$ cat config.mk
export PLATFORM = ihp-sg13g2
export DESIGN_NAME = mme_result_writer
export DESIGN_NICKNAME = d
export VERILOG_FILES = /design/src/rtl/mme_result_writer.sv
export SDC_FILE = /design/constraint.sdc
export NUM_CORES = 1
export LEC_CHECK = 0
export CELL_PAD_IN_SITES_DETAIL_PLACEMENT = 0
export CELL_PAD_IN_SITES_GLOBAL_PLACEMENT = 1
export CORE_AREA = 20 20 215 218
export CTS_CLUSTER_DIAMETER = 80
export DETAILED_ROUTE_END_ITERATION = 7
export DIE_AREA = 0 0 235 238
export DONT_BUFFER_PORTS = 1
export HOLD_SLACK_MARGIN = 0.15
export PLACE_DENSITY_LB_ADDON = 0.12
export SYNTH_ARGS = -nofsm -noshare
export SYNTH_HDL_FRONTEND = slang
export SYNTH_SLANG_ARGS = --single-unit
$ cat constraint.sdc
create_clock -name clk -period 2.9 [get_ports clk]
set_input_delay 0.435 -clock clk [delete_from_list [all_inputs] [get_ports clk]]
set_output_delay 0.435 -clock clk [all_outputs]
set_load 0.005 [all_outputs]
$ cat src/rtl/mme_result_writer.sv
// Drains the 16-element C result stream row by row. Each 4-word row is buffered, then written
// as one 4-beat INCR AXI burst. Write-response errors are collected into a sticky flag.
module mme_result_writer #(
  parameter int unsigned ADDR_W = 32,
  parameter int unsigned DATA_W = 32
) (
  input  logic              clk,
  input  logic              rst,
  input  logic              start_i,
  input  logic [ADDR_W-1:0] c_addr_i,
  output logic              busy_o,
  output logic              done_o,
  output logic              err_o,
  input  logic              res_valid_i,
  input  logic [DATA_W-1:0] res_data_i,
  output logic              res_ready_o,
  output logic [ADDR_W-1:0] awaddr_o,
  output logic [3:0]        awlen_o,
  output logic [2:0]        awsize_o,
  output logic [1:0]        awburst_o,
  output logic              awvalid_o,
  input  logic              awready_i,
  output logic [DATA_W-1:0] wdata_o,
  output logic [3:0]        wstrb_o,
  output logic              wlast_o,
  output logic              wvalid_o,
  input  logic              wready_i,
  input  logic [1:0]        bresp_i,
  input  logic              bvalid_i,
  output logic              bready_o
);

  localparam logic [2:0] StIdle = 3'd0;
  localparam logic [2:0] StFill = 3'd1;
  localparam logic [2:0] StAw   = 3'd2;
  localparam logic [2:0] StW    = 3'd3;
  localparam logic [2:0] StB    = 3'd4;
  localparam logic [2:0] StDone = 3'd5;

  logic [2:0]        state_q, state_d;
  logic [1:0]        row_q, row_d;
  logic [1:0]        beat_q, beat_d;
  logic [ADDR_W-1:0] base_q, base_d;
  logic [DATA_W-1:0] buf_q [4];
  logic [DATA_W-1:0] buf_d [4];
  logic              err_q, err_d;

  always_comb begin
    state_d = state_q;
    row_d   = row_q;
    beat_d  = beat_q;
    base_d  = base_q;
    buf_d   = buf_q;
    err_d   = err_q;
    case (state_q)
      StIdle: begin
        if (start_i) begin
          // Bursts are row-aligned to 16 bytes, so they never straddle a 4 KB page.
          base_d  = c_addr_i & ~ADDR_W'(4'hF);
          row_d   = 2'd0;
          beat_d  = 2'd0;
          err_d   = 1'b0;
          state_d = StFill;
        end
      end
      StFill: begin
        if (res_valid_i) begin
          buf_d[beat_q] = res_data_i;
          beat_d        = beat_q + 2'd1;
          if (beat_q == 2'd3) state_d = StAw;
        end
      end
      StAw: begin
        if (awready_i) state_d = StW;
      end
      StW: begin
        if (wready_i) begin
          beat_d = beat_q + 2'd1;
          if (beat_q == 2'd3) state_d = StB;
        end
      end
      StB: begin
        if (bvalid_i) begin
          if (bresp_i != 2'b00) err_d = 1'b1;
          if (row_q == 2'd3) begin
            state_d = StDone;
          end else begin
            row_d   = row_q + 2'd1;
            state_d = StFill;
          end
        end
      end
      StDone:  state_d = StIdle;
      default: state_d = StIdle;
    endcase
  end

  always_ff @(posedge clk) begin
    if (rst) begin
      state_q <= StIdle;
      row_q   <= 2'd0;
      beat_q  <= 2'd0;
      base_q  <= '0;
      err_q   <= 1'b0;
      for (int i = 0; i < 4; i++) buf_q[i] <= '0;
    end else begin
      state_q <= state_d;
      row_q   <= row_d;
      beat_q  <= beat_d;
      base_q  <= base_d;
      err_q   <= err_d;
      buf_q   <= buf_d;
    end
  end

  // All outputs are Moore: stalls cannot disturb them.
  assign busy_o      = (state_q != StIdle);
  assign done_o      = (state_q == StDone);
  assign err_o       = err_q;
  assign res_ready_o = (state_q == StFill);
  assign awvalid_o   = (state_q == StAw);
  assign awaddr_o    = base_q + ADDR_W'({row_q, 4'b0000});
  assign awlen_o     = 4'd3;
  assign awsize_o    = 3'b010;
  assign awburst_o   = 2'b01;
  assign wvalid_o    = (state_q == StW);
  assign wdata_o     = buf_q[beat_q];
  assign wstrb_o     = 4'hF;
  assign wlast_o     = (state_q == StW) && (beat_q == 2'd3);
  assign bready_o    = (state_q == StB);

endmodule

==> results of run 1 <==
-- cell families after synthesis --
logic type,Yosys count,synth area share (%)
muxes,33,8.22
other,2,0.0964
xor gates and xnor gates,30,2.89
AOI/OAI and AO/OA,171,10.4
DFF,164,53.4
and+or+nand+nor,390,20.0
buffers and inverters,98,5.10
-- metal layers --
layer	share of wire, %	vias to the layer above	routed length [um]	track usage [%]
Metal2	53	2911	17500	18.5
Metal4	0.28	0	92	0
Metal5	0	-	0	0
Metal3	47	26	15300	13.1
Metal1	-	3420	-	-
-- layout by cell type, fill, tap and decap left out, drive strengths merged --
cell / netlist / final
nor2b: 5 / 5
a22oi: 3 / 3
buf: 90 / 103
or2: 1 / 1
nand2: 327 / 327
dfrbpq: 164 / 164
dlygate4sd3: 0 / 51
xor2: 7 / 7
tielo: 1 / 9
nor3: 8 / 8
nand4: 6 / 6
xnor2: 23 / 23
or3: 1 / 1
nand3b: 1 / 1
o21ai: 3 / 3
and2: 9 / 9
nand2b: 1 / 1
tiehi: 1 / 172
nor2: 7 / 7
nand3: 17 / 17
nor4: 2 / 2
mux2: 1 / 1
mux4: 32 / 32
and4: 2 / 2
a21o: 1 / 1
and3: 3 / 3
inv: 8 / 12
a21oi: 164 / 164
-- critical path: stages, from the launching register on --
cell	delay [ns]
sg13g2_dfrbpq_1	0.24
sg13g2_and3_1	0.16
sg13g2_a22oi_1	0.18
sg13g2_nor4_1	0.55
sg13g2_buf_1	0.24
sg13g2_nand3_1	0.12
sg13g2_xnor2_1	0.13
-- final cells by class --
cell class              instances  area [sq um]  share of cell area [%]
clock buffers                  49          1500                    8.18
multi-input cells             624          6240                    33.9
inverters                       8          43.5                   0.237
tie cells                     181          1310                    7.14
flip-flops and latches        164          8030                    43.7
repair buffers                105          1230                    6.69
clock inverters                 4          21.8                   0.118
-- worst max path at each step --
stage,to,depth (start not counted),slack (ns)
after floorplan,awaddr_o[19],7,1.40
after global routing,awaddr_o[27],6,0.25
after CTS,awaddr_o[27],6,0.43
final,awaddr_o[27],6,0.48
after detailed placement,awaddr_o[27],6,0.84
after global placement,awaddr_o[27],6,0.86
-- where the power goes --
| part | internal (uW) | switching (uW) |
|---|---|---|
| logic | 104 | 115 |
| clock network | 1640 | 760 |
| registers | 3120 | 23.9 |
| total | 4860 | 900 |
-- metrics by stage --
step                      instance area, sq um  power (uW)  util [%]
after floorplan                          16400        3320         -
after global placement                   16000        3340      42.8
after detailed placement                 16000        3340      42.8
after CTS                                18100        5780      48.3
after global routing                     18400        5930      49.1
final                                    18400        5760      49.1
-- state kept, by name, indices dropped and copies added, names as in the netlist --
register,count
err_o,1
base_q,28
state_q,3
row_q,2
beat_q,2
buf_q,128
==> run summary, run 1 <==
The run finished, with violations left. The checks that failed: max-fanout violations. The slack of the worst reg-to-reg path is between 1 and 1.5 ns. The number of pins exceeding their max-slew limit in the final report came out at 0.

The final count of hold timing violations is 0. The repair_antennas step left the layout with diodes totalling 0. The worst-case vdd ir drop came out at between 0.005 and 0.006 V. The portion of synthesized cell area occupied by the leading cell type came out at between 50% and 60%.

The final routed DRC violation total came out at 0. Summed over all instances, the cell type with the most area after synthesis is sg13g2_dfrbpq_1. The maximum buffer depth of the clock tree is 3. The count of buffers added by post-CTS timing repair for setup came out at 0. The count of placed standard cells including taps came out at a little over 1,000. The max-fanout violation count came out at 1. The number of placement rows is 51. The worst min-delay path category is input port to register. The sequential element share of the synthesized area is a little over half. The CTS buffer count came out at roughly 50. The die extent in y came out at 238 um. At the later pin of the worst-skew pair, clock insertion delay measures approximately 0.37 ns.

The standby leakage power came out at about 1.3 uW. The count of endpoints failing setup in the final report is 0. The number of top-level pins is around 160.

At the worst endpoint, the arrival time is just under 2 ns. The detailed placer's ending HPWL is between 20,000 and 25,000 um. The number of max-cap violations came out at 0. The final critical-path share of the clock period came out at between 80% and 90%. The worst hold path begins at rst. The count of hold buffers inserted by post-cts repair is 34. The congestion estimate from routability-driven global placement came to between 0.5 and 0.6. The worst setup slack after placement is roughly 0.84 ns.

The number of H-tree branching levels came out at 5. In this run the critical register-to-register path is captured at buf_q[18]$_SDFFE_PP0P_. The commonest cells after synthesis are 327 x sg13g2_nand2_1, 164 x sg13g2_a21oi_1, 164 x sg13g2_dfrbpq_1, 62 x sg13g2_buf_1, 32 x sg13g2_mux4_1. The number of tap cells added at floorplan came out at 0. The overall die area is about 56,000 sq um. The initial antenna violation count came out at 0. The post-route netlist has between 4 and 5% of its cells at a drive strength greater than 1. For this run, the number of Yosys warnings is 1. The post-synthesis instance area came out at around 15,000 sq um. After detailed routing, the average wire length per cell comes to roughly 29 um. The fmax came out at 413 MHz. The most instantiated library cell after synthesis is sg13g2_nand2_1. The total vias in the final route came out at roughly 6,400. For this run the aggregate overflow at the end of global routing stands at 0.

The count of fill cells added during filler insertion is around 2,200. The worst slew slack as a fraction of its limit came out at 74.3%. In this run the remaining antenna-violating nets after routing total 0. The total iterations of the first detailed-routing run is 4. For this design the ratio of total power to cell area is roughly 310 nW/um^2.

The starting utilization of the core area came out at 40.2%. After synthesis the netlist holds a flip-flop and latch count of between 150 and 200. The endpoint class of the critical path is an output pin. The final critical delay including setup and external delays came out at 2.42 ns.

The number of unique standard cell types used by synthesis is 33. The maximum number of pins on one net before global-route repair came out at ~170. Hold timing on the final database bottoms out at a slack of 0.136 ns. The launching instance or port of the critical path is row_q[0]$_SDFFE_PP0P_. The count of nets after finishing came out at between 1,000 and 1,500. The routed design has around 33,000 um of wire. The clock tree skew after final layout came out at between 0.004 and 0.005 ns. The via count of the first global-routing pass was roughly 6,700. The data required time at the worst endpoint came out at 2.47 ns.

The worst flop-to-flop path startpoint is beat_q[1]$_SDFFE_PP0P_. The die span in x came out at about 240 um. The slew at the pin closest to its max-slew limit came out at about 0.64 ns.

Synthesis produced a netlist whose cell count is ~890. The area overhead of the layout relative to synthesis came out at 22.1%. The largest fanout of any net on the critical path came out at 7. In this run the clock root is driven by a sg13g2_buf_8. After detailed routing, the number of vias per cell comes to ~5.6. The setup TNS after final layout is 0 ns. The critical path is of the register to output pin type. The worst hold path depth came out at 1. The count of cells in the finished layout, fillers not included, comes to between 1,000 and 1,500. The number of gates given a new drive strength after cts is 0. The most frequently used flop master after synthesis is sg13g2_dfrbpq_1. The global-route wire length before repair is 49,600 um. The number of cells traversed by the worst register-to-register path is 7. The worst hold path terminates at buf_q[9]$_SDFFE_PP0P_. The worst setup path is launched from a register. The post-route worst setup slack is roughly 0.48 ns.

The per-instance average area after synthesis is roughly 17 sq um. The number of buffers added on ports came out at 0. Setup repair after global routing left no endpoint under its margin.

The TritonCTS clock tree is done. The clock-pin slew reported for the worst setup and hold paths after clock tree synthesis came out at ~0.03 ns. Counting every sink on the clock net gives around 160. The first-iteration detailed-routing DRC count is approximately 250. Yosys attributes the largest share of cell area to sg13g2_dfrbpq_1 53%, sg13g2_nand2_1 16%, sg13g2_a21oi_1 9.9%, sg13g2_mux4_1 8.1%, sg13g2_buf_1 3.0%. In the global route stage, overall resource usage came out at under 10%. After floorplanning, the core was sized to cover ~37,000 sq um.
Note: power is estimated with default switching activity, not from simulation.
==> inputs of run 2 (changes only) <==
- clock period: 2.9 -> 2.23 ns (I/O delays scaled with it)
==> run 2 against run 1 <==
The flow still finishes with violations (max-fanout violations). Clock power grew 30%. Worst setup slack lost 0.29 ns. Cell count is 4.9% higher. Critical path depth unchanged. First-iteration DRC count is 8.9% lower. Global-route usage increased by 0.13 points. Flip-flop and latch count is the same. Total power up 31%. Utilization is 1.6 points higher. Clock-buffer cell count is the same. Register-to-register slack got worse by 0.71 ns. Critical endpoint is now awaddr_o[19]. Highest routed layer unchanged.
==> run summary, run 2 (synthesis results as in run 1) <==
The CTS buffer count came out at between 40 and 50. VDD sags by at most around 0.0092 V. Dividing total power by cell area gives a power density of around 400 nW/um^2. The layout cell share with drive strength beyond 1 is under 10%.

The starting utilization of the core area came out at 40.2%. The detailed placer's ending HPWL came out at between 20,000 and 25,000 um. The share of the core filled with cells is about half. The total vias in the final route is around 6,600. In the finished design, the share of the clock period the worst path needs comes to approximately nine tenths. The final critical delay including setup and external delays came out at roughly 2.0 ns. The insertion delay to the later sink of the worst-skew pair is 0.37 ns. At the worst endpoint, the required time is ~1.9 ns. The max-fanout violation count is 1. The most critical setup path has its startpoint at row_q[0]$_SDFFE_PP0P_.

The global-route wire length before repair is 50,300 um. The number of nets with antenna violations after routing came out at 0. The standby leakage power is 1.25 uW. Dividing the detail-routed wire length by the instance count gives a little under 30 um. The worst hold path begins at bvalid_i. The congestion estimate from routability-driven global placement came to between 0.5 and 0.6. The number of H-tree branching levels came out at 5. The worst register-to-register path has a depth of 7.

TritonCTS built the clock tree. The initial antenna violation count came out at 0. The tree is rooted in a sg13g2_buf_8.

For this run, the detailed router's first-pass iteration total came to 4. The first-iteration detailed-routing DRC count is between 200 and 250. The floorplan core area came out at 37,500 sq um. The largest register by flop count is buf_q. The sum of routed wire length over all layers came out at ~34,000 um. Entering global routing, the biggest net connects 77 pins.

The repair_antennas step left the layout with diodes totalling 0. The count of fill cells added during filler insertion came out at around 2,200. The worst setup path is launched from a register. Along the worst path, the maximum fanout reaches 7.

The count of endpoints failing setup in the final report came out at 0. The clock tree skew after final layout came out at 0.00640 ns. The checks that failed: max-fanout violations. Headroom to the max-slew limit came out at between 80 and 90%. The via count of the first global-routing pass is 6,951. The largest registers in the layout are buf_q (128), base_q (28), state_q (3). The number of top-level pins is about 160. The library cell used most frequently in the layout, excluding fill and tap cells, is sg13g2_nand2_1. For this floorplan the total number of well-tap instances is 0.

The number of pins exceeding their max-slew limit in the final report came out at 0. The flip-flop count of the largest register after layout is 128. Static timing analysis puts the maximum clock frequency at ~490 MHz. The count of nets after finishing came out at 1,262. The global-route usage over all layers came out at under 10%. The number of max-cap violations came out at 0. For flop-to-flop paths, the worst setup slack is about 0.38 ns. The worst flop-to-flop path startpoint is state_q[0]$_SDFFE_PP0P_.

The maximum buffer depth of the clock tree came out at 3. The number of buffers added on ports is 0. The endpoint class of the critical path is an output pin. The worst min-delay path category is input port to register.

The setup TNS after final layout is 0 ns. After floorplanning, the core was divided into between 50 and 60 placement rows. The die span in x is about 240 um. The final count of hold timing violations is 0. The total congestion overflow after global routing came out at 0.

In the layout the commonest cells are 327 x sg13g2_nand2_1, 172 x sg13g2_tiehi, 164 x sg13g2_a21oi_1, 164 x sg13g2_dfrbpq_1, 83 x sg13g2_buf_1. The critical path is of the register to output pin type. The clock net in this run drives a total of around 160 sinks. The area overhead of the layout relative to synthesis came out at 26.1%. The final routed DRC violation total is 0. For hold timing, the worst endpoint is state_q[2]$_SDFFE_PP0P_. The post-route worst hold slack is between 0.15 and 0.2 ns. The overall die area is approximately 56,000 sq um. The endpoint arrival time on the critical path came out at 1.71 ns. The clock-pin slew reported for the worst setup and hold paths after clock tree synthesis came out at approximately 0.03 ns.

Setup repair after global routing left no endpoint under its margin. The endpoint identified for the worst register-to-register timing path is buf_q[9]$_SDFFE_PP0P_. Along the worst hold path, the cell count comes to 3. The number of vias per cell came out at between 5 and 6.

The slew at the pin closest to its max-slew limit is between 0.4 and 0.5 ns. In this run the vertical extent of the chip is approximately 240 um. The flow ran to the end, but the final reports show violations.
## run 2: worst max-delay path by stage
stage	endpoint	slack, ns	depth (start not counted)
global route	awaddr_o[25]	0.04	6
floorplan	awaddr_o[19]	0.83	7
detailed placement	awaddr_o[25]	0.43	6
CTS	awaddr_o[25]	0.01	6
finish	awaddr_o[19]	0.19	6
global placement	awaddr_o[25]	0.45	6
## run 2: timing repair
item                                    in CTS  in global routing
resized for setup                            0                  1
endpoints found under the setup margin       0                  7
hold endpoints to repair                   160                  0
setup buffers                                0                  0
hold buffers                                68                  0
## run 2: metrics by stage
step	power, uW	instances	cell area (sq um)	setup WS [ns]
finish	7580	1191	19000	0.187
global route	7790	1191	19000	0.0425
CTS	7620	1165	18800	0.0133
detailed placement	4350	1044	16100	0.430
global placement	4350	1044	16100	0.446
floorplan	4320	1067	16400	0.834
## run 2: area by class of cell
class	count	area, sq um	area share, %
sequential	164	8030	42.3
inverter	8	43.5	0.229
tie	181	1310	6.92
clock buffer	49	1500	7.92
multi-input combinational	624	6250	32.9
clock inverter	4	21.8	0.115
timing repair buffer	161	1810	9.56
## run 2: critical path, stage by stage, from the launching register on
cell	delay, ns
sg13g2_dfrbpq_1	0.25
sg13g2_and3_1	0.17
sg13g2_a22oi_1	0.12
sg13g2_buf_1	0.14
sg13g2_nor4_2	0.31
sg13g2_nand4_1	0.20
sg13g2_xnor2_1	0.14
## run 2: routing by layer
layer   global-route usage, %  wire length (um)  up-vias
Metal4                      0               446        0
Metal2                   18.9             17900     2984
Metal3                   13.3             16000       44
Metal5                      0                 0        -
Metal1                      -                 -     3548
## run 2: power breakdown
part	switching (uW)	internal, uW	total (uW)
logic	197	156	353
registers	31.8	4060	4090
clock network	998	2130	3130
==> inputs of run 3 (changes only) <==
- CELL_PAD_IN_SITES_DETAIL_PLACEMENT: 0 -> not set
- CELL_PAD_IN_SITES_GLOBAL_PLACEMENT: 1 -> not set
- SETUP_SLACK_MARGIN: not set -> 0.1
==> run 3 against run 2 <==
The flow still finishes with violations (max-fanout violations). Critical path depth increased by 1. Clock-buffer cell count unchanged. Combinational power increased by 3%. Critical endpoint is now buf_q[110]$_SDFFE_PP0P_. Largest cell class unchanged. Highest routed layer unchanged.
==> run summary, run 3 (synthesis results as in run 1) <==
The final route contains 6,801 vias. At the pin with the least slew margin, the transition time is roughly 0.45 ns. The final routed DRC violation total is 0. No sink is reached through more buffers than the 3 on the longest clock path.

Entering global routing, the biggest net connects 84 pins. The worst setup slack after placement came out at ~0.46 ns. The share of total power in combinational logic came out at 4.8%.

TritonCTS built the clock tree. The top cell types in the final layout, fill and taps aside, are 327 x sg13g2_nand2_1, 172 x sg13g2_tiehi, 164 x sg13g2_a21oi_1, 164 x sg13g2_dfrbpq_1, 127 x sg13g2_dlygate4sd3_1. In this run the most critical hold path is launched from bvalid_i. On the final layout, the worst hold slack is ~0.19 ns. In this run the number of H-tree levels came out at 5. The launching instance or port of the critical path is state_q[0]$_SDFFE_PP0P_. The post-route worst setup slack came out at 0.253 ns. The worst setup path is captured at a register. The largest fanout of any net on the critical path came out at 8. The total iterations of the first detailed-routing run is 4.

The endpoint arrival time on the critical path came out at approximately 2.2 ns. The cell family with the largest share of critical-path delay is simple AND/OR/NAND/NOR gates. The overall die area is between 50,000 and 60,000 sq um. The total area inside the core boundary comes to approximately 37,000 sq um. The largest registers in the layout are buf_q (128), base_q (28), state_q (3). The run finished, with violations left. The number of placement rows came out at slightly above 50. The detailed placer's ending HPWL is 23,300 um. The share of the core filled with cells is a little over half. Across the VDD grid, the largest voltage drop is between 0.01 and 0.015 V.

The kind of start point of the critical path is a register. The sink count of the clock tree is between 150 and 200. The largest register by flop count is buf_q. The die is ~240 um wide.

The critical path contains buffers and inverters numbering 2 combined. The clock reaches the later pin of the worst-skew pair after 0.37 ns. The tightest min-delay check is of the input port to register type. Across the placement rows, the number of tap cells is 0.

The number of max-cap violations is 0. The first routing iteration left between 300 and 400 violations. From bottom edge to top edge, the die measures ~240 um.

The routed wirelength normalized by instance count came out at approximately 28 um. In this run the power spent charging and discharging nets is ~1200 uW. In the detailed route, the total length drawn on Metal3 is around 16,000 um. The global-route usage over all layers is around 8%. The via count of the first global-routing pass came out at ~7,200. Dividing total power by cell area gives a power density of ~380 nW/um^2.

The starting utilization of the core area is about two fifths. The most common library cell in the layout ignoring fill and taps is sg13g2_nand2_1. The final count of hold timing violations came to 0.

Among all stages on the critical path, the largest delay is contributed by sg13g2_nand3_1. The detailed router used layers up to and including Metal4. The master cell of the clock root buffer is sg13g2_buf_8.

The number of buffers added on ports is 0. TritonCTS created 49 clock buffers. The final critical delay including setup and external delays came out at 1.98 ns. The critical path is of the register to register type. Setup repair after global routing could not meet its margin everywhere. The flip-flop count of the largest register after layout came out at around 130.

The data required time at the worst endpoint is 2.48 ns. Summed over all cells, the static leakage comes to 1.22 uW. The fmax came out at just over 500 MHz. The count of nets after finishing is ~1,300.

The number of vias per cell came out at approximately 5.5. The checks that failed: max-fanout violations. The clock tree skew after final layout came out at about 0.006 ns. The number of pins exceeding their max-slew limit in the final report is 0. The area growth from synthesis to layout is 32.3%. At the end of routability-driven placement, the weighted congestion stood at about 0.51. The delay of the slowest critical-path stage came out at 0.41 ns. The portion of total power attributed to sequential cells is around 54%. The final critical-path share of the clock period is 88.6%.

The number of top-level pins is ~160. Summed over all nets, wire length on Metal4 after detailed routing comes to between 400 and 500 um. The initial antenna violation count came out at 0. The internal portion of total power came out at 6360 uW. The max-fanout violation count is 1.

The antenna diode instance count is 0. The fraction of power spent switching nets came out at between 10% and 20%. The sum of routed wire length over all layers is 34,900 um. Setup violations remaining at the end of the flow were counted as 0.

The startpoint identified for the worst register-to-register timing path is state_q[0]$_SDFFE_PP0P_. The routed length on Metal2 is 18,800 um. The setup TNS after final layout came out at 0 ns. The worst slew slack as a fraction of its limit is 81.9%. The first global-routing pass estimated 52,000 um of wire.

The clock-pin slew reported for the worst setup and hold paths after clock tree synthesis is 0.03 ns. The number of nets with antenna violations after routing is 0. The total congestion overflow after global routing is 0. The critical path goes through nor2b_2 -> and2_1 -> nand3_1 -> buf_1 -> nand2_1 -> a21oi_1 -> dlygate4sd3_1.

The clock group share of total power is between 40% and 50%. In the final layout, the share of cells above drive strength 1 is 5.38%.
[run 3: changes by cell type in the layout (fill, tap and decap cells not counted)]
cell,previous run,this run
sg13g2_buf_1,83,76
sg13g2_buf_2,8,12
sg13g2_buf_4,2,1
sg13g2_dlygate4sd3_1,68,127
[run 3: layout make-up]
type | instances | area, sq um
repair buffers | 216 | 2750
tie cells | 181 | 1310
clock inverters | 4 | 21.8
clock buffers | 49 | 1500
fillers | 2065 | 17600
inverters | 8 | 43.5
flip-flops and latches | 164 | 8030
multi-input cells | 624 | 6250
[run 3: final timing paths]
path	cells after the start	slack [ns]	to
hold / removal	3	0.19	state_q[2]$_SDFFE_PP0P_
setup / recovery	7	0.25	buf_q[110]$_SDFFE_PP0P_
setup reg to reg	7	0.25	buf_q[110]$_SDFFE_PP0P_
hold reg to reg	2	0.29	buf_q[71]$_SDFFE_PP0P_
[run 3: tightest hold or removal path: stages]
cell            delay [ns]
sg13g2_o21ai_1        0.04
sg13g2_a22oi_1        0.10
sg13g2_nor2_1         0.05
[run 3: through the flow]
| step | cell area, sq um | instances | total power, uW |
|---|---|---|---|
| after floorplan | 16400 | 1067 | 4320 |
| after global routing | 19900 | 1246 | 7800 |
| after detailed placement | 16100 | 1042 | 4350 |
| final | 19900 | 1246 | 7580 |
| after global placement | 16100 | 1042 | 4350 |
| after CTS | 19700 | 1222 | 7620 |
[run 3: per-layer routing]
metal   GRT usage (%)  up-vias
Metal2           20.0     3093
Metal3           13.1       54
Metal5              0        -
Metal4              0        0
Metal1              -     3654
[run 3: power by group through the flow]
stage | registers, uW | clock network [uW] | logic [uW]
2_1_floorplan | 4110 | 0 | 206
3_3_place_gp | 4120 | 0 | 226
3_5_place_dp | 4120 | 0 | 227
4_1_cts | 4090 | 3170 | 357
5_1_grt | 4090 | 3310 | 403
6_report | 4090 | 3130 | 362
[run 3: repair_timing]
action,4_1_cts,5_1_grt
cloned,0,0
resized for setup,1,1
hold endpoints to repair,163,0
endpoints found under the setup margin,3,11
hold buffers,127,0
pin swaps,0,3
setup buffers,0,7
